The PDK used here is ASAP7 with modified .lib files: the timing, capacitance and power values were changed, while the .lef, .gds and wire RC files are unchanged. All results below are for the modified .lib, and differ from what the original PDK gives.

--- src/rtl/csr_tx_fifo.sv ---
// CSR-mapped byte output channel: DATA pushes into a FIFO drained over valid/ready,
// STAT reports FIFO state and defers an exit/fail request until the FIFO is empty.
module csr_tx_fifo #(
   parameter int unsigned DATA_W     = 8,
   parameter int unsigned DEPTH_LOG2 = 4,
   parameter logic [11:0] DATA_ADDR  = 12'h7C0,
   parameter logic [11:0] STAT_ADDR  = 12'h7C1
) (
   input  logic              clk_i,
   input  logic              reset_ni,
   input  logic [11:0]       cadr_i,
   output logic              cvalid_o,
   output logic [63:0]       cdat_o,
   input  logic [63:0]       cdat_i,
   input  logic              coe_i,
   input  logic              cwe_i,
   output logic              tx_valid_o,
   output logic [DATA_W-1:0] tx_data_o,
   input  logic              tx_ready_i,
   output logic              exit_o,
   output logic              fail_o
);

   localparam int unsigned DEPTH = 1 << DEPTH_LOG2;
   localparam int unsigned CW    = DEPTH_LOG2 + 1;
   localparam logic [CW-1:0] FULL_CNT = CW'(DEPTH);

   typedef enum logic [1:0] {
      S_IDLE,
      S_PEND,
      S_DONE
   } state_e;

   logic [DATA_W-1:0]     mem_q [DEPTH];
   logic [DEPTH_LOG2-1:0] wr_ptr_q, wr_ptr_d;
   logic [DEPTH_LOG2-1:0] rd_ptr_q, rd_ptr_d;
   logic [CW-1:0]         count_q, count_d;
   logic                  ovf_q, ovf_d;
   logic                  fail_pend_q, fail_pend_d;
   state_e                state_q, state_d;

   logic sel_data, sel_stat;
   logic empty, full;
   logic push_req, push, pop, ovf_evt;
   logic exit_req;

   assign sel_data = (cadr_i == DATA_ADDR);
   assign sel_stat = (cadr_i == STAT_ADDR);
   assign cvalid_o = sel_data | sel_stat;

   assign empty = (count_q == '0);
   assign full  = (count_q == FULL_CNT);

   assign pop      = ~empty & tx_ready_i;
   assign push_req = sel_data & cwe_i;
   // A full FIFO still takes a push when the head leaves in the same cycle.
   assign push     = push_req & (~full | pop);
   assign ovf_evt  = push_req & full & ~pop;
   assign exit_req = sel_stat & cwe_i & cdat_i[3];

   assign tx_valid_o = ~empty;
   assign tx_data_o  = empty ? '0 : mem_q[rd_ptr_q];
   assign exit_o     = (state_q == S_DONE);
   assign fail_o     = exit_o & fail_pend_q;

   always_comb begin
      cdat_o = 64'h0;
      if (sel_stat) begin
         cdat_o = {16'h0, 16'(count_q), 24'h0, 3'b0,
                   fail_o, exit_o, ovf_q, full, empty};
      end
   end

   always_comb begin
      wr_ptr_d = wr_ptr_q;
      rd_ptr_d = rd_ptr_q;
      count_d  = count_q;
      ovf_d    = ovf_q;
      if (push) wr_ptr_d = wr_ptr_q + 1'b1;
      if (pop)  rd_ptr_d = rd_ptr_q + 1'b1;
      unique case ({push, pop})
         2'b10:   count_d = count_q + 1'b1;
         2'b01:   count_d = count_q - 1'b1;
         default: count_d = count_q;
      endcase
      if (ovf_evt)
         ovf_d = 1'b1;
      else if (sel_stat & coe_i)
         ovf_d = 1'b0;
   end

   always_comb begin
      state_d     = state_q;
      fail_pend_d = fail_pend_q;
      unique case (state_q)
         S_IDLE: begin
            if (exit_req) begin
               state_d     = S_PEND;
               fail_pend_d = cdat_i[4];
            end
         end
         S_PEND: begin
            if (empty & ~push_req) state_d = S_DONE;
         end
         S_DONE:  state_d = S_DONE;
         default: state_d = S_IDLE;
      endcase
   end

   always_ff @(posedge clk_i or negedge reset_ni) begin
      if (!reset_ni) begin
         wr_ptr_q    <= '0;
         rd_ptr_q    <= '0;
         count_q     <= '0;
         ovf_q       <= 1'b0;
         fail_pend_q <= 1'b0;
         state_q     <= S_IDLE;
      end else begin
         wr_ptr_q    <= wr_ptr_d;
         rd_ptr_q    <= rd_ptr_d;
         count_q     <= count_d;
         ovf_q       <= ovf_d;
         fail_pend_q <= fail_pend_d;
         state_q     <= state_d;
      end
   end

   // Storage needs no reset: count gates every read of it.
   always_ff @(posedge clk_i) begin
      if (push) mem_q[wr_ptr_q] <= cdat_i[DATA_W-1:0];
   end

endmodule

--- config.mk ---
export PLATFORM = asap7
export DESIGN_NAME = csr_tx_fifo
export DESIGN_NICKNAME = d
export VERILOG_FILES = /design/src/rtl/csr_tx_fifo.sv
export SDC_FILE = /design/constraint.sdc
export NUM_CORES = 1
export LEC_CHECK = 0
export BUFFER_PORTS_ARGS = -buffer_cell BUFx2_ASAP7_75t_R
export CORE_MARGIN = 2.5
export CORE_UTILIZATION = 60
export CORNER = WC
export CTS_CLUSTER_SIZE = 14
export DETAILED_ROUTE_END_ITERATION = 10
export GPL_ROUTABILITY_DRIVEN = 0
export MAX_ROUTING_LAYER = M5
export PLACE_DENSITY = 0.87
export SYNTH_ARGS = -nofsm -noshare
export SYNTH_HDL_FRONTEND = slang
export SYNTH_SLANG_ARGS = --single-unit
export WC_NLDM_LIB_FILES = /design/modified/asap7sc7p5t_AO_RVT_SS_nldm_211120.lib /design/modified/asap7sc7p5t_INVBUF_RVT_SS_nldm_220122.lib /design/modified/asap7sc7p5t_OA_RVT_SS_nldm_211120.lib /design/modified/asap7sc7p5t_SIMPLE_RVT_SS_nldm_211120.lib /design/modified/asap7sc7p5t_SEQ_RVT_SS_nldm_220123.lib
--- constraint.sdc ---
# times in ps, capacitances in fF
create_clock -name clk_i -period 1678 [get_ports clk_i]
set_clock_uncertainty 20 [all_clocks]
set_input_delay 83.9 -clock clk_i [delete_from_list [all_inputs] [get_ports clk_i]]
set_output_delay 83.9 -clock clk_i [all_outputs]
set_load 1 [all_outputs]
--- asap7_excerpts/config.mk ---
# Excerpt of asap7/config.mk
# A value set with ?= is a default, which the design's own settings replace.
export DONT_USE_CELLS          = *x1p*_ASAP7* *xp*_ASAP7*
export DONT_USE_CELLS          += SDF* ICG*
export IO_PLACER_H             ?= M4
export IO_PLACER_V             ?= M5
export PLACE_DENSITY ?= 0.60
export MIN_ROUTING_LAYER       ?= M2
export MIN_CLK_ROUTING_LAYER   ?= M4
export MAX_ROUTING_LAYER       ?= M7
--- asap7_excerpts/tech.lef ---
# Excerpt of asap7/lef/asap7_tech_1x_201209.lef
LAYER M1
  TYPE ROUTING ;
  DIRECTION VERTICAL ;
  PITCH 0.036 ;
  WIDTH 0.018 ;
END M1
LAYER M2
  TYPE ROUTING ;
  DIRECTION HORIZONTAL ;
  WIDTH 0.018 ;
  PITCH 0.045 0.036 ;
END M2
LAYER M3
  TYPE ROUTING ;
  DIRECTION VERTICAL ;
  PITCH 0.036 ;
  WIDTH 0.018 ;
END M3
LAYER M4
  TYPE ROUTING ;
  DIRECTION HORIZONTAL ;
  PITCH 0.048 ;
  WIDTH 0.024 ;
END M4
LAYER M5
  TYPE ROUTING ;
  DIRECTION VERTICAL ;
  PITCH 0.048 ;
  WIDTH 0.024 ;
END M5
LAYER M6
  TYPE ROUTING ;
  DIRECTION HORIZONTAL ;
  PITCH 0.064 ;
  WIDTH 0.032 ;
END M6
LAYER M7
  TYPE ROUTING ;
  DIRECTION VERTICAL ;
  PITCH 0.064 ;
  WIDTH 0.032 ;
  TYPE ROUTING ;
  DIRECTION VERTICAL ;
END M7
# Excerpt of asap7/lef/asap7sc7p5t_28_R_1x_220121a.lef
SITE asap7sc7p5t
  CLASS CORE ;
  SIZE 0.054 BY 0.270 ;
END asap7sc7p5t
--- asap7_excerpts/setRC.tcl ---
# Excerpt of asap7/setRC.tcl
# Resistance in kohm and capacitance in fF, per um of wire. Final timing uses extracted values instead.
set_layer_rc -layer M2 -resistance 4.62311E-02 -capacitance 1.84542E-01
set_layer_rc -layer M3 -resistance 3.63251E-02 -capacitance 1.53955E-01
set_layer_rc -layer M4 -resistance 2.03083E-02 -capacitance 1.89434E-01
set_layer_rc -layer M5 -resistance 1.93005E-02 -capacitance 1.71593E-01
set_layer_rc -layer M6 -resistance 1.18619E-02 -capacitance 1.76146E-01
set_layer_rc -layer M7 -resistance 1.25311E-02 -capacitance 1.47030E-01
set_wire_rc -signal -resistance 3.23151E-02 -capacitance 1.73323E-01
set_wire_rc -clock -resistance 5.13971E-02 -capacitance 1.44549E-01
--- asap7_excerpts/modified/cells.lib ---
/* modified .lib (not the original values) */
/* An excerpt, not the whole library; the values are the modified ones that the flow read. It holds,
   for a selection of cell families, the type with the most total area after synthesis. Some cells
   of the worst setup path after synthesis are included. Delay tables are given for some arcs of
   that path, cut to the rows and columns near its slews and loads. Where several tables fit an
   arc's edges, the slowest sets its delay; tables that set no delay on this path are left out. The
   other tables are samples, cut to their first index points. All files have the units and
   conditions of the first. Other cells, attributes and tables are omitted. */
/* /design/modified/asap7sc7p5t_AO_RVT_SS_nldm_211120.lib (modified) */
library (asap7sc7p5t_AO_RVT_SS_nldm_211120) {
  delay_model : table_lookup;
  capacitive_load_unit (1,ff);
  leakage_power_unit : "1pW";
  time_unit : "1ps";
  voltage_unit : "1V";
  nom_voltage : 0.63;
  lu_table_template (delay_template_7x7_x1) {
    variable_1 : input_net_transition;
    variable_2 : total_output_net_capacitance;
  }
  cell (AO21x1_ASAP7_75t_R) {
    area : 0.08748;
    leakage_power () {
      value : 877.564;
    }
    pin (Y) {
      direction : output;
      function : "(A1 * A2) + (B)";
      max_capacitance : 46.08;
      timing () {
        related_pin : "B";
        timing_sense : positive_unate;
        timing_type : combinational;
        when : "(!A1 * A2)";
        cell_rise (delay_template_7x7_x1) {
          index_1 ("10, 20, 40");
          index_2 ("0.72, 1.44");
          values ( \
            "31.7928, 39.0856", \
            "37.0053, 44.2917", \
            "45.4017, 52.7915" \
          );
        }
      }
    }
    pin (A1) {
      direction : input;
      capacitance : 0.514506;
      rise_capacitance : 0.514506;
      fall_capacitance : 0.50706;
    }
    pin (A2) {
      direction : input;
      capacitance : 0.528252;
      rise_capacitance : 0.528014;
      fall_capacitance : 0.528252;
    }
    pin (B) {
      direction : input;
      capacitance : 0.529141;
      rise_capacitance : 0.525341;
      fall_capacitance : 0.529141;
    }
  }
}
/* /design/modified/asap7sc7p5t_INVBUF_RVT_SS_nldm_220122.lib (modified) */
library (asap7sc7p5t_INVBUF_RVT_SS_nldm_211120) {
  lu_table_template (delay_template_7x7_x1) {
    variable_1 : input_net_transition;
    variable_2 : total_output_net_capacitance;
  }
  cell (BUFx2_ASAP7_75t_R) {
    area : 0.0729;
    leakage_power () {
      value : 980.668;
    }
    pin (Y) {
      direction : output;
      function : "A";
      max_capacitance : 92.16;
      timing () {
        related_pin : "A";
        timing_sense : positive_unate;
        timing_type : combinational;
        cell_rise (delay_template_7x7_x1) {
          index_1 ("5, 10");
          index_2 ("1.44, 2.88");
          values ( \
            "26.3597, 32.0812", \
            "28.4085, 34.1556" \
          );
        }
      }
    }
    pin (A) {
      direction : input;
      capacitance : 0.45585;
      rise_capacitance : 0.45585;
      fall_capacitance : 0.455738;
    }
  }
  cell (INVx1_ASAP7_75t_R) {
    area : 0.04374;
    leakage_power () {
      value : 374.794;
    }
    pin (Y) {
      direction : output;
      function : "!A";
      max_capacitance : 46.08;
      timing () {
        related_pin : "A";
        timing_sense : negative_unate;
        timing_type : combinational;
        cell_fall (delay_template_7x7_x1) {
          index_1 ("40, 80, 160");
          index_2 ("0.72, 1.44, 2.88");
          values ( \
            "22.4536, 29.4169, 39.9052", \
            "30.2807, 40.3186, 55.0348", \
            "40.9765, 54.8372, 75.1155" \
          );
        }
      }
    }
    pin (A) {
      direction : input;
      capacitance : 0.555615;
      rise_capacitance : 0.555615;
      fall_capacitance : 0.554988;
    }
  }
}
/* /design/modified/asap7sc7p5t_OA_RVT_SS_nldm_211120.lib (modified) */
library (asap7sc7p5t_OA_RVT_SS_nldm_211120) {
  lu_table_template (delay_template_7x7_x1) {
    variable_1 : input_net_transition;
    variable_2 : total_output_net_capacitance;
  }
  power_lut_template (power_template_7x7_x1) {
    variable_1 : input_transition_time;
    variable_2 : total_output_net_capacitance;
  }
  cell (OA21x2_ASAP7_75t_R) {
    area : 0.10206;
    leakage_power () {
      value : 1846.8;
    }
    pin (Y) {
      direction : output;
      function : "(A1 * B) + (A2 * B)";
      max_capacitance : 92.16;
      internal_power () {
        related_pin : "B";
        when : "(!A1 * A2)";
        rise_power (power_template_7x7_x1) {
          index_1 ("5, 10");
          index_2 ("1.44, 2.88, 5.76");
          values ( \
            "0.17895, 0.186811, 0.194135", \
            "0.176446, 0.184031, 0.191481" \
          );
        }
      }
    }
    pin (A1) {
      direction : input;
      capacitance : 0.538655;
      rise_capacitance : 0.533748;
      fall_capacitance : 0.538655;
    }
    pin (A2) {
      direction : input;
      capacitance : 0.57007;
      rise_capacitance : 0.57007;
      fall_capacitance : 0.569252;
    }
    pin (B) {
      direction : input;
      capacitance : 0.558188;
      rise_capacitance : 0.558188;
      fall_capacitance : 0.551824;
    }
  }
  cell (OAI21x1_ASAP7_75t_R) {
    area : 0.11664;
    pin (Y) {
      direction : output;
      function : "(!A1 * !A2) + (!B)";
      max_capacitance : 46.08;
      timing () {
        related_pin : "B";
        timing_sense : negative_unate;
        timing_type : combinational;
        when : "(!A1 * A2)";
        cell_rise (delay_template_7x7_x1) {
          index_1 ("20, 40, 80");
          index_2 ("2.88, 5.76");
          values ( \
            "31.7814, 46.117", \
            "42.4118, 57.4405", \
            "57.0701, 77.8769" \
          );
        }
      }
    }
    pin (A1) {
      direction : input;
      capacitance : 1.07965;
      rise_capacitance : 1.07965;
      fall_capacitance : 1.0694;
    }
    pin (A2) {
      direction : input;
      capacitance : 0.918085;
      rise_capacitance : 0.918085;
      fall_capacitance : 0.916124;
    }
    pin (B) {
      direction : input;
      capacitance : 1.22594;
      rise_capacitance : 1.22497;
      fall_capacitance : 1.22594;
    }
  }
}
/* /design/modified/asap7sc7p5t_SIMPLE_RVT_SS_nldm_211120.lib (modified) */
library (asap7sc7p5t_SIMPLE_RVT_SS_nldm_211120) {
  lu_table_template (delay_template_7x7_x1) {
    variable_1 : input_net_transition;
    variable_2 : total_output_net_capacitance;
  }
  power_lut_template (power_template_7x7_x1) {
    variable_1 : input_transition_time;
    variable_2 : total_output_net_capacitance;
  }
  cell (AND3x1_ASAP7_75t_R) {
    area : 0.08748;
    leakage_power () {
      value : 1236.4;
    }
    pin (Y) {
      direction : output;
      function : "(A * B * C)";
      max_capacitance : 46.08;
    }
    pin (A) {
      direction : input;
      capacitance : 0.537695;
      rise_capacitance : 0.536105;
      fall_capacitance : 0.537695;
    }
    pin (B) {
      direction : input;
      capacitance : 0.50091;
      rise_capacitance : 0.50091;
      fall_capacitance : 0.491944;
    }
    pin (C) {
      direction : input;
      capacitance : 0.500136;
      rise_capacitance : 0.500136;
      fall_capacitance : 0.489437;
    }
  }
  cell (AND5x1_ASAP7_75t_R) {
    area : 0.11664;
    pin (Y) {
      direction : output;
      function : "(A * B * C * D * E)";
      max_capacitance : 368.64;
      timing () {
        related_pin : "E";
        timing_sense : positive_unate;
        timing_type : combinational;
        cell_rise (delay_template_7x7_x1) {
          index_1 ("80, 160");
          index_2 ("5.76, 11.52");
          values ( \
            "137.755, 188.037", \
            "148.713, 199.507" \
          );
        }
      }
    }
    pin (A) {
      direction : input;
      capacitance : 0.471404;
      rise_capacitance : 0.469691;
      fall_capacitance : 0.471404;
    }
    pin (B) {
      direction : input;
      capacitance : 0.424424;
      rise_capacitance : 0.424424;
      fall_capacitance : 0.415154;
    }
    pin (C) {
      direction : input;
      capacitance : 0.423127;
      rise_capacitance : 0.423127;
      fall_capacitance : 0.412203;
    }
    pin (D) {
      direction : input;
      capacitance : 0.422845;
      rise_capacitance : 0.422845;
      fall_capacitance : 0.412528;
    }
    pin (E) {
      direction : input;
      capacitance : 0.460104;
      rise_capacitance : 0.460104;
      fall_capacitance : 0.44754;
    }
  }
  cell (FAx1_ASAP7_75t_R) {
    area : 0.20412;
    leakage_power () {
      value : 1264.59;
    }
    pin (CON) {
      direction : output;
      function : "(!A * !B) + (!A * !CI) + (!B * !CI)";
      max_capacitance : 46.08;
      timing () {
        related_pin : "CI";
        timing_sense : negative_unate;
        timing_type : combinational;
        when : "(!A * B)";
        cell_rise (delay_template_7x7_x1) {
          index_1 ("40, 80, 160");
          index_2 ("0.72, 1.44, 2.88");
          values ( \
            "49.2251, 61.3272, 85.6382", \
            "63.2088, 77.5836, 101.635", \
            "81.1247, 100.055, 131.882" \
          );
        }
      }
    }
    pin (SN) {
      direction : output;
      function : "(A * B * !CI) + (A * !B * CI) + (!A * B * CI) + (!A * !B * !CI)";
      max_capacitance : 46.08;
    }
    pin (A) {
      direction : input;
      capacitance : 1.79912;
      rise_capacitance : 1.79912;
      fall_capacitance : 1.79559;
    }
    pin (B) {
      direction : input;
      capacitance : 1.96855;
      rise_capacitance : 1.96746;
      fall_capacitance : 1.96855;
    }
    pin (CI) {
      direction : input;
      capacitance : 1.49383;
      rise_capacitance : 1.48891;
      fall_capacitance : 1.49383;
    }
  }
  cell (NAND2x1_ASAP7_75t_R) {
    area : 0.08748;
    leakage_power () {
      value : 836.318;
    }
    pin (Y) {
      direction : output;
      function : "(!A) + (!B)";
      max_capacitance : 46.08;
      timing () {
        related_pin : "A";
        timing_sense : negative_unate;
        timing_type : combinational;
        cell_rise (delay_template_7x7_x1) {
          index_1 ("5, 10");
          index_2 ("0.72, 1.44");
          values ( \
            "19.6251, 25.8479", \
            "21.7807, 28.057" \
          );
        }
      }
      internal_power () {
        related_pin : "B";
        rise_power (power_template_7x7_x1) {
          index_1 ("5, 10");
          index_2 ("0.72, 1.44");
          values ( \
            "0.209026, 0.215564", \
            "0.200441, 0.208628" \
          );
        }
      }
    }
    pin (A) {
      direction : input;
      capacitance : 0.786164;
      rise_capacitance : 0.786164;
      fall_capacitance : 0.758557;
    }
    pin (B) {
      direction : input;
      capacitance : 0.785777;
      rise_capacitance : 0.785699;
      fall_capacitance : 0.785777;
    }
  }
  cell (NOR2x1_ASAP7_75t_R) {
    area : 0.08748;
    leakage_power () {
      value : 960.296;
    }
    pin (Y) {
      direction : output;
      function : "(!A * !B)";
      max_capacitance : 46.08;
      timing () {
        related_pin : "B";
        timing_sense : negative_unate;
        timing_type : combinational;
        cell_fall (delay_template_7x7_x1) {
          index_1 ("40, 80");
          index_2 ("2.88, 5.76");
          values ( \
            "31.2153, 44.2022", \
            "42.6648, 58.3285" \
          );
        }
      }
    }
    pin (A) {
      direction : input;
      capacitance : 0.921401;
      rise_capacitance : 0.89483;
      fall_capacitance : 0.921401;
    }
    pin (B) {
      direction : input;
      capacitance : 0.936541;
      rise_capacitance : 0.936541;
      fall_capacitance : 0.934852;
    }
  }
  cell (OR3x1_ASAP7_75t_R) {
    area : 0.08748;
    leakage_power () {
      value : 721.044;
    }
    pin (Y) {
      direction : output;
      function : "(A) + (B) + (C)";
      max_capacitance : 46.08;
      timing () {
        related_pin : "A";
        timing_sense : positive_unate;
        timing_type : combinational;
        cell_rise (delay_template_7x7_x1) {
          index_1 ("5, 10");
          index_2 ("0.72, 1.44");
          values ( \
            "16.5557, 20.7498", \
            "18.0566, 22.2713" \
          );
        }
      }
    }
    pin (A) {
      direction : input;
      capacitance : 0.483278;
      rise_capacitance : 0.483278;
      fall_capacitance : 0.482626;
    }
    pin (B) {
      direction : input;
      capacitance : 0.449595;
      rise_capacitance : 0.443792;
      fall_capacitance : 0.449595;
    }
    pin (C) {
      direction : input;
      capacitance : 0.450053;
      rise_capacitance : 0.442191;
      fall_capacitance : 0.450053;
    }
  }
  cell (TIEHIx1_ASAP7_75t_R) {
    area : 0.04374;
    leakage_power () {
      value : 0.857675;
    }
    pin (H) {
      direction : output;
      function : "1";
    }
  }
  cell (XNOR2x1_ASAP7_75t_R) {
    area : 0.17496;
    pin (Y) {
      direction : output;
      function : "(A * B) + (!A * !B)";
      max_capacitance : 46.08;
      timing () {
        related_pin : "B";
        timing_sense : positive_unate;
        timing_type : combinational;
        when : "A";
        cell_rise (delay_template_7x7_x1) {
          index_1 ("10, 20, 40, 80");
          index_2 ("0.72, 1.44");
          values ( \
            "37.0517, 41.174", \
            "40.2608, 44.3809", \
            "46.3754, 50.4507", \
            "56.137, 60.4191" \
          );
        }
      }
    }
    pin (A) {
      direction : input;
      capacitance : 1.05876;
      rise_capacitance : 1.04967;
      fall_capacitance : 1.05876;
    }
    pin (B) {
      direction : input;
      capacitance : 1.06546;
      rise_capacitance : 1.06108;
      fall_capacitance : 1.06546;
    }
  }
  cell (XNOR2x2_ASAP7_75t_R) {
    area : 0.16038;
    leakage_power () {
      value : 2099.17;
    }
    pin (Y) {
      direction : output;
      function : "(A * B) + (!A * !B)";
      max_capacitance : 92.16;
    }
    pin (A) {
      direction : input;
      capacitance : 0.685665;
      rise_capacitance : 0.685047;
      fall_capacitance : 0.685665;
    }
    pin (B) {
      direction : input;
      capacitance : 0.652681;
      rise_capacitance : 0.652681;
      fall_capacitance : 0.587972;
    }
  }
}
/* /design/modified/asap7sc7p5t_SEQ_RVT_SS_nldm_220123.lib (modified) */
library (asap7sc7p5t_SEQ_RVT_SS_nldm_220123) {
  lu_table_template (delay_template_7x7) {
    variable_1 : input_net_transition;
    variable_2 : total_output_net_capacitance;
  }
  power_lut_template (passive_power_template_7x1) {
    variable_1 : input_transition_time;
  }
  cell (DFFASRHQNx1_ASAP7_75t_R) {
    area : 0.37908;
    pin (QN) {
      direction : output;
      function : "IQN";
      max_capacitance : 46.08;
      timing () {
        related_pin : "CLK";
        timing_sense : non_unate;
        timing_type : rising_edge;
        cell_rise (delay_template_7x7) {
          index_1 ("5, 10");
          index_2 ("2.88, 5.76");
          values ( \
            "113.519, 139.627", \
            "115.686, 141.793" \
          );
        }
      }
    }
    pin (CLK) {
      direction : input;
      capacitance : 0.399263;
      rise_capacitance : 0.399263;
      fall_capacitance : 0.398724;
    }
    pin (D) {
      direction : input;
      capacitance : 0.485586;
      rise_capacitance : 0.485586;
      fall_capacitance : 0.479958;
    }
    pin (RESETN) {
      direction : input;
      capacitance : 0.647703;
      rise_capacitance : 0.647703;
      fall_capacitance : 0.644981;
    }
    pin (SETN) {
      direction : input;
      capacitance : 0.944297;
      rise_capacitance : 0.944297;
      fall_capacitance : 0.943828;
    }
    ff (IQN,IQNN) {
      clear : "!SETN";
      clocked_on : "CLK";
      next_state : "!D";
      preset : "!RESETN";
    }
  }
  cell (DFFHQNx1_ASAP7_75t_R) {
    area : 0.2916;
    leakage_power () {
      value : 1322.26;
    }
    pin (QN) {
      direction : output;
      function : "IQN";
      max_capacitance : 46.08;
    }
    pin (CLK) {
      direction : input;
      capacitance : 0.410907;
      rise_capacitance : 0.410842;
      fall_capacitance : 0.410907;
      internal_power () {
        when : "(!D * !QN)";
        fall_power (passive_power_template_7x1) {
          index_1 ("5, 10");
          values ( \
            "0.518997, 0.516579" \
          );
        }
      }
    }
    pin (D) {
      direction : input;
      capacitance : 0.482748;
      rise_capacitance : 0.482748;
      fall_capacitance : 0.477164;
    }
    ff (IQN,IQNN) {
      clocked_on : "CLK";
      next_state : "!D";
    }
  }
}
Results with the modified .lib:
# == After elaboration in Yosys (flattened, before gate mapping) ==
# Memories as Yosys holds them, arrays and structs flattened.
# Index checks and enable logic that the tools add are counted.
# word_totals
regBits,17
ram_bits,128
input_bits,81
output_inout_bits,76
wordCells,52
mem_count,1
# op_classes
addsub,4
eq_ne,9
mux,10
bitwise_logic,16
reduce_logical,6
# memory_table
name,depth,word_bits,read_ports,rd_clocked_by_memory_dff,wr,line_no,source
mem_q,16,8,1,0,1,34,logic [DATA_W-1:0] mem_q [DEPTH];
# op_table
cell,count
$mux 37,1
$eq 12x11->1 const B,2
$and 1x1->1,10
$pmux 5 s2,1
$add 4x1->4 const B,2
$mux 8,1
$pmux 2 s3,1
$add 5x1->5 const B,1
$eq 5x5->1 const B,1
$logic_not 5->1,1
$sub 5x1->5 const B,1
$eq 2x1->1 const B,2
$eq 2x2->1 const B,2
$mux 1,4
$mux 2,2
$ne 2x2->1 const B,2
$not 1->1,4
$reduce_and 2->1,2
$reduce_bool 2->1,2
$logic_not 2->1,1
$or 1x1->1,2

# == Longest topological paths before layout ==
# logic_depth
ltp_word,7
mapped_depth,11
depth_no_buf,10

# == Worst setup path before layout ==
# No wires, ideal clock.
# synth_timing
path_kind,reg-to-reg
startpoint,register count_q[3]
endpoint,register count_q[3]
setup_time_ps,49.7
t_arrival_ps,692.2
setup_slack_ps,916.1
stages_incl_launch_ff,11
path_cell_list,DFFASRHQNx1 AND5x1 NOR2x1 OAI21x1 INVx2 FAx1 INVx1 FAx1 OA211x2 AO21x1 XNOR2x1
# synth_between
elab_chain_len,7
elab_cells_between_ends,13
cone_classes,2 x add/sub; 3 x eq/ne; 1 x mux; 5 x bitwise; 2 x reduce/logical
# synth_rtl
element,line_no,source
from (decl),37,"logic [CW-1:0] count_q, count_d;"
from (signal assigned),121,count_q <= count_d;
$logic_not 5->1,51,assign empty = (count_q == '0);
$not 1->1,54,assign pop = ~empty & tx_ready_i;
$and 1x1->1,54,
$or 1x1->1,57,assign push = push_req & (~full | pop);
$and 1x1->1,57,
$eq 2x1->1 or $eq 2x2->1 (tied branches),81,"unique case ({push, pop})"
$pmux 5 s2 or $reduce_bool 2->1 (tied branches),n/a,
# Parallel ways exist; a longest one is shown, timed or not.
# A chain may end at the register's enable or synchronous reset.

# == Worst setup path in the final report ==
# layout_timing
startpoint,register rd_ptr_q[2]
endpoint,output port tx_data_o[4]
# layout_between
elab_chain_len,2
# layout_rtl
element,line_no,source
from (decl),36,"logic [DEPTH_LOG2-1:0] rd_ptr_q, rd_ptr_d;"
from (signal assigned),120,rd_ptr_q <= rd_ptr_d;
$mem_v2 16x8,n/a,
$mux 8,62,assign tx_data_o = empty ? '0 : mem_q[rd_ptr_q];
to (decl),18,"output logic [DATA_W-1:0] tx_data_o,"
# Every way passes these cells.

# == The excerpt's cells in the synthesized netlist ==
# synth_cells_by_type
cell_type,count,total_area_um2
DFFHQNx1,128,37.325
NAND2x1,180,15.746
OA21x2,137,13.982
DFFASRHQNx1,17,6.444
BUFx2,88,6.415
INVx1,86,3.762
OR3x1,38,3.324
AND3x1,20,1.750
XNOR2x2,6,0.962
NOR2x1,8,0.700
XNOR2x1,3,0.525
FAx1,2,0.408
AO21x1,4,0.350
OAI21x1,3,0.350
AND5x1,1,0.117
TIEHIx1,1,0.044
types not in the excerpt (21),174,22.818
all cells,896,115.022

# == Worst setup path after synthesis, arc by arc ==
# No wires, ideal clock.
# synth_launch
path_kind,reg-to-reg
launch_clock_arrival_ps,0.0
# synth_arcs
cell_type,arc,edges,in_slew_ps,load_fF,arc_delay_ps
DFFASRHQNx1,CLK to QN,rise to rise,0.0,3.86,120.2
AND5x1,E to Y,rise to rise,88.2,2.36,109.2
NOR2x1,B to Y,rise to fall,64.7,3.15,39.7
OAI21x1,B to Y,fall to rise,42.2,2.92,43.5
INVx2,A to Y,rise to fall,84.0,3.88,45.1
FAx1,CI to CON,fall to rise,48.2,1.51,65.8
INVx1,A to Y,rise to fall,101.4,1.49,44.8
FAx1,CI to CON,fall to rise,48.2,0.94,55.9
OA211x2,B to Y,rise to rise,84.7,0.53,81.3
AO21x1,B to Y,rise to rise,27.3,1.06,43.5
XNOR2x1,B to Y,rise to rise,34.2,0.49,43.3
# synth_path_end
t_arrival_ps,692.2
t_required_ps,1608.3
setup_slack_ps,916.1

Results with the modified .lib:
==> run summary <==
## Run status
- result of the run: finished, violations left
- failing checks: slew limit

## Worst setup path
- critical path class: flop to output pin
- critical path's top delay family: buffers and inverters
- required time of the critical path: 1574 ps
- arrival time of data at the critical path endpoint: 818 ps
- worst setup path endpoint: tx_data_o[4]
- CP max FO: 34
- startpoint of the most critical setup path: rd_ptr_q[2]$_DFFE_PN0P_
- Crit path depth: 7
- Worst Setup Start Kind: flop
- peak per-stage delay on the critical path: 168 ps
- FF-to-FF Start: count_q[3]$_DFFE_PN0P_
- series of cell instances along the critical path: BUFx3, INVx2, OA211x2, OR3x1, AND3x1, OA21x2, BUFx2
- Crit. End Element: output pin
- R2R Path End: count_q[3]$_DFFE_PN0P_
- register-to-register setup slack: 839 ps
- R2R depth: 10
- Crit-path slowest cell: OA211x2
- Buf+Inv Stages, Crit Path: 3

## Drt
- final antenna-violating net count: 0
- top routing layer in use: M5
- First-pass DRT Iterations: 4
- M4 wire length: 211 µm
- Routed M2 length: 727 µm
- vias: 7,268
- post-DR vias/cell: 7.112
- M3 Wirelength: 1085 µm
- number of DRC markers in iteration 0: 161
- DR DRC count: 0
- mean routed wirelength per cell: 2.090 µm
- Routed Wire Length: 2136 µm

## Timing
- maximum operating frequency: 1.085 GHz
- final setup violating endpoints: 0
- RSZ-0062 raised after global routing: no
- worst hold slack: 9.298 ps
- Final Cycle Share: 54.94%
- setup_tns: 0 ps
- Max Transition Viols Final: 60
- transition at the pin with the smallest max-transition slack: 369.2 ps
- total count of hold-check failures in the final report: 0
- Slew headroom: -15.38%
- post-layout min period: 921.9 ps
- post-route setup slack: 756.1 ps

## Final layout
- Net count, final: 992
- Synth-to-Final Area Change: 1.014%
- antenna cell count: 0
- Final Cell Area: 116.2 µm²
- Final Core Density: 62.50%
- non-filler cells in the finished layout: 1,022
- share of cells above drive strength 1: 36.55%

## Power and ir drop
- relative contribution of sequential cells to total power: 36.7%
- part of the total power dissipated in the clock network: 27.3%
- switching power: 0.07593 mW
- Total Power Consumption: 0.2709 mW
- P per Cell Area: 2332 mW/mm²
- combinational power share: 36.0%
- Int Power: 0.1941 mW
- switching fraction of total power: 28.03%
- leakage dissipation: 854.1 nW
- worst vdd rail ir drop: 1.391 mV

## Synthesis
- sequential fraction of the synthesis area: 38.05%
- Syn Std Cell Area: 115.0 µm²
- xor-xnor portion of the synthesized cell area: 1.293%
- Syn. warnings: 1
- Post-Synthesis Mean Instance Area: 0.1284 µm²
- Yosys reg bits: 145
- main combinational cell family by area after synthesis: simple AND/OR/NAND/NOR gates
- compound-gate portion of the synthesized area: 20.24%
- ys flop type: DFFHQNx1
- number of distinct library cell variants in the gate-level netlist after synthesis: 37
- gate count of the mapped netlist: 896
- adder and majority gate portion of the synthesized area: 0.3549%
- simple-gate share of the synthesized area: 24.87%
- fraction of synthesis flops using an asynchronous set or reset pin: 11.72%

## Global routing
- global router's overall resource usage: 9.386%
- first-pass GRT wire length: 3343 µm
- total congestion overflow: 0
- pin count of the biggest net entering global routing: 109
- number of global-route vias before repair: 6,637

## CTS
- CTS Root Cell: BUFx4
- number of buffers inserted by hold repair at cts: 4
- clock-pin slew on the worst setup and hold paths: 24 ps
- clock tree from TritonCTS: done
- clock insertion delay at the later pin of the skew report: 132 ps
- TritonCTS sink count: 145
- Post-CTS Setup Inserts: 0
- Inserted Clock Buffers: 17
- CTS resizes: 0
- htree depth: 4
- clock tree buffer depth: 2

## Floorplan
- area enclosed by the die boundary: 355.1 µm²
- io pins: 157
- placeable core region: 185.9 µm²
- chip height: 18.85 µm
- horizontal extent of the die: 18.85 µm
- count of standard-cell rows: 50
- Initial Utilization: 61.87%

## Place
- count of port buffers added during placement: 46
- worst slack after detailed placement: 782.4 ps
- Post-Place Cells: 986
- estimated wirelength of the detail-placed design: 1440 µm
- cell area after placement: 111.2 µm²

## Worst hold path
- type of the worst min-delay path: input pin to asynchronous set/reset pin

## Flow run
- number of maximum-capacitance violations: 0

-- worst min-delay path, delay by kind of cell --
family | cells | cell delay, ps
buffers and inverters | 4 | 134
-- registers in the layout, indices dropped and copies added (netlist names) --
name,flops
count_q,5
fail_pend_q,1
mem_q,128
ovf_q,1
rd_ptr_q,4
state_q,2
wr_ptr_q,4
-- power by group through the flow --
| stage | logic (mW) | clock network, mW | registers [mW] |
|---|---|---|---|
| 6_report | 0.0975 | 0.0739 | 0.0995 |
| 5_1_grt | 0.101 | 0.0768 | 0.0997 |
| 4_1_cts | 0.0976 | 0.0740 | 0.0995 |
| 3_5_place_dp | 0.0972 | 0 | 0.102 |
| 3_3_place_gp | 0.0965 | 0 | 0.102 |
| 2_1_floorplan | 0.0868 | 0 | 0.101 |
-- metal layers --
layer | vias up | GRT usage, %
M6 | 0 | -
M3 | 439 | 15.15
M2 | 3875 | 14.53
M5 | 0 | 2.719
M4 | 114 | 2.552
M1 | 2840 | -
M7 | - | -
-- placed cells by master, fill, tap and decap left out, types with 4 or more instances in the layout --
cell / netlist / final
AND2x2: 9 / 9
BUFx10: 0 / 16
DFFASRHQNx1: 17 / 17
INVx2: 1 / 4
AO21x1: 4 / 4
OR2x2: 6 / 6
INVx1: 86 / 85
NAND2x1: 180 / 180
BUFx4f: 0 / 5
XNOR2x2: 6 / 6
BUFx2: 88 / 52
TIEHIx1: 1 / 17
TIELOx1: 1 / 54
OA21x2: 137 / 137
NAND2x2: 18 / 18
OA211x2: 68 / 68
AND3x1: 20 / 20
OR5x1: 17 / 17
NOR2x1: 8 / 8
DFFHQNx1: 128 / 128
OR3x1: 38 / 38
-- cells in the mapped netlist (all sizes together) (2+ instances only) --
master     count  share of area (%)
DFFASRHQN     17                5.6
AND4           2               0.19
AND3          21                1.7
XNOR2          9                1.3
DFFHQN       128                 32
OR2            7               0.56
OAI21          3               0.30
FA             2               0.35
OR5           18                1.8
OA21         137                 12
AND2           9               0.68
AO21           4               0.30
NOR2           8               0.61
BUF          129                 12
OA211         68                6.9
OR4            2               0.19
AOI21          3               0.30
OR3           38                2.9
NAND2        198                 16
INV           87                3.3
-- logic make-up (layout without fill, tap and decap cells) --
logic type | Yosys count | after routing
AO/OA/AOI/OAI | 217 | 217
adder cells (fa/ha/maj) | 2 | 2
XOR/XNOR | 9 | 9
AND/OR/NAND/NOR | 305 | 305
other | 2 | 71
flip-flops | 145 | 145
buffers and inverters | 216 | 173
-- worst min-delay path by stage --
stage                                  end  slack, ps  cells past startpoint
floorplan           count_q[0]$_DFFE_PN0P_         31                      0
global placement    count_q[0]$_DFFE_PN0P_         81                      1
detailed placement  count_q[0]$_DFFE_PN0P_         82                      1
CTS                 count_q[4]$_DFFE_PN0P_          6                      4
global route        count_q[4]$_DFFE_PN0P_          3                      4
finish              count_q[0]$_DFFE_PN0P_          9                      4
-- final cells by class --
cell class	count	area (µm²)
fill	955	69.71
multi-input combinational	533	53.79
sequential	145	43.77
clock buffer	24	4.097
timing repair buffer	54	4.053
inverter	87	3.835
tie	71	3.106
tap	100	2.916
clock inverter	8	0.6269
(Power assumes the default switching activity.)
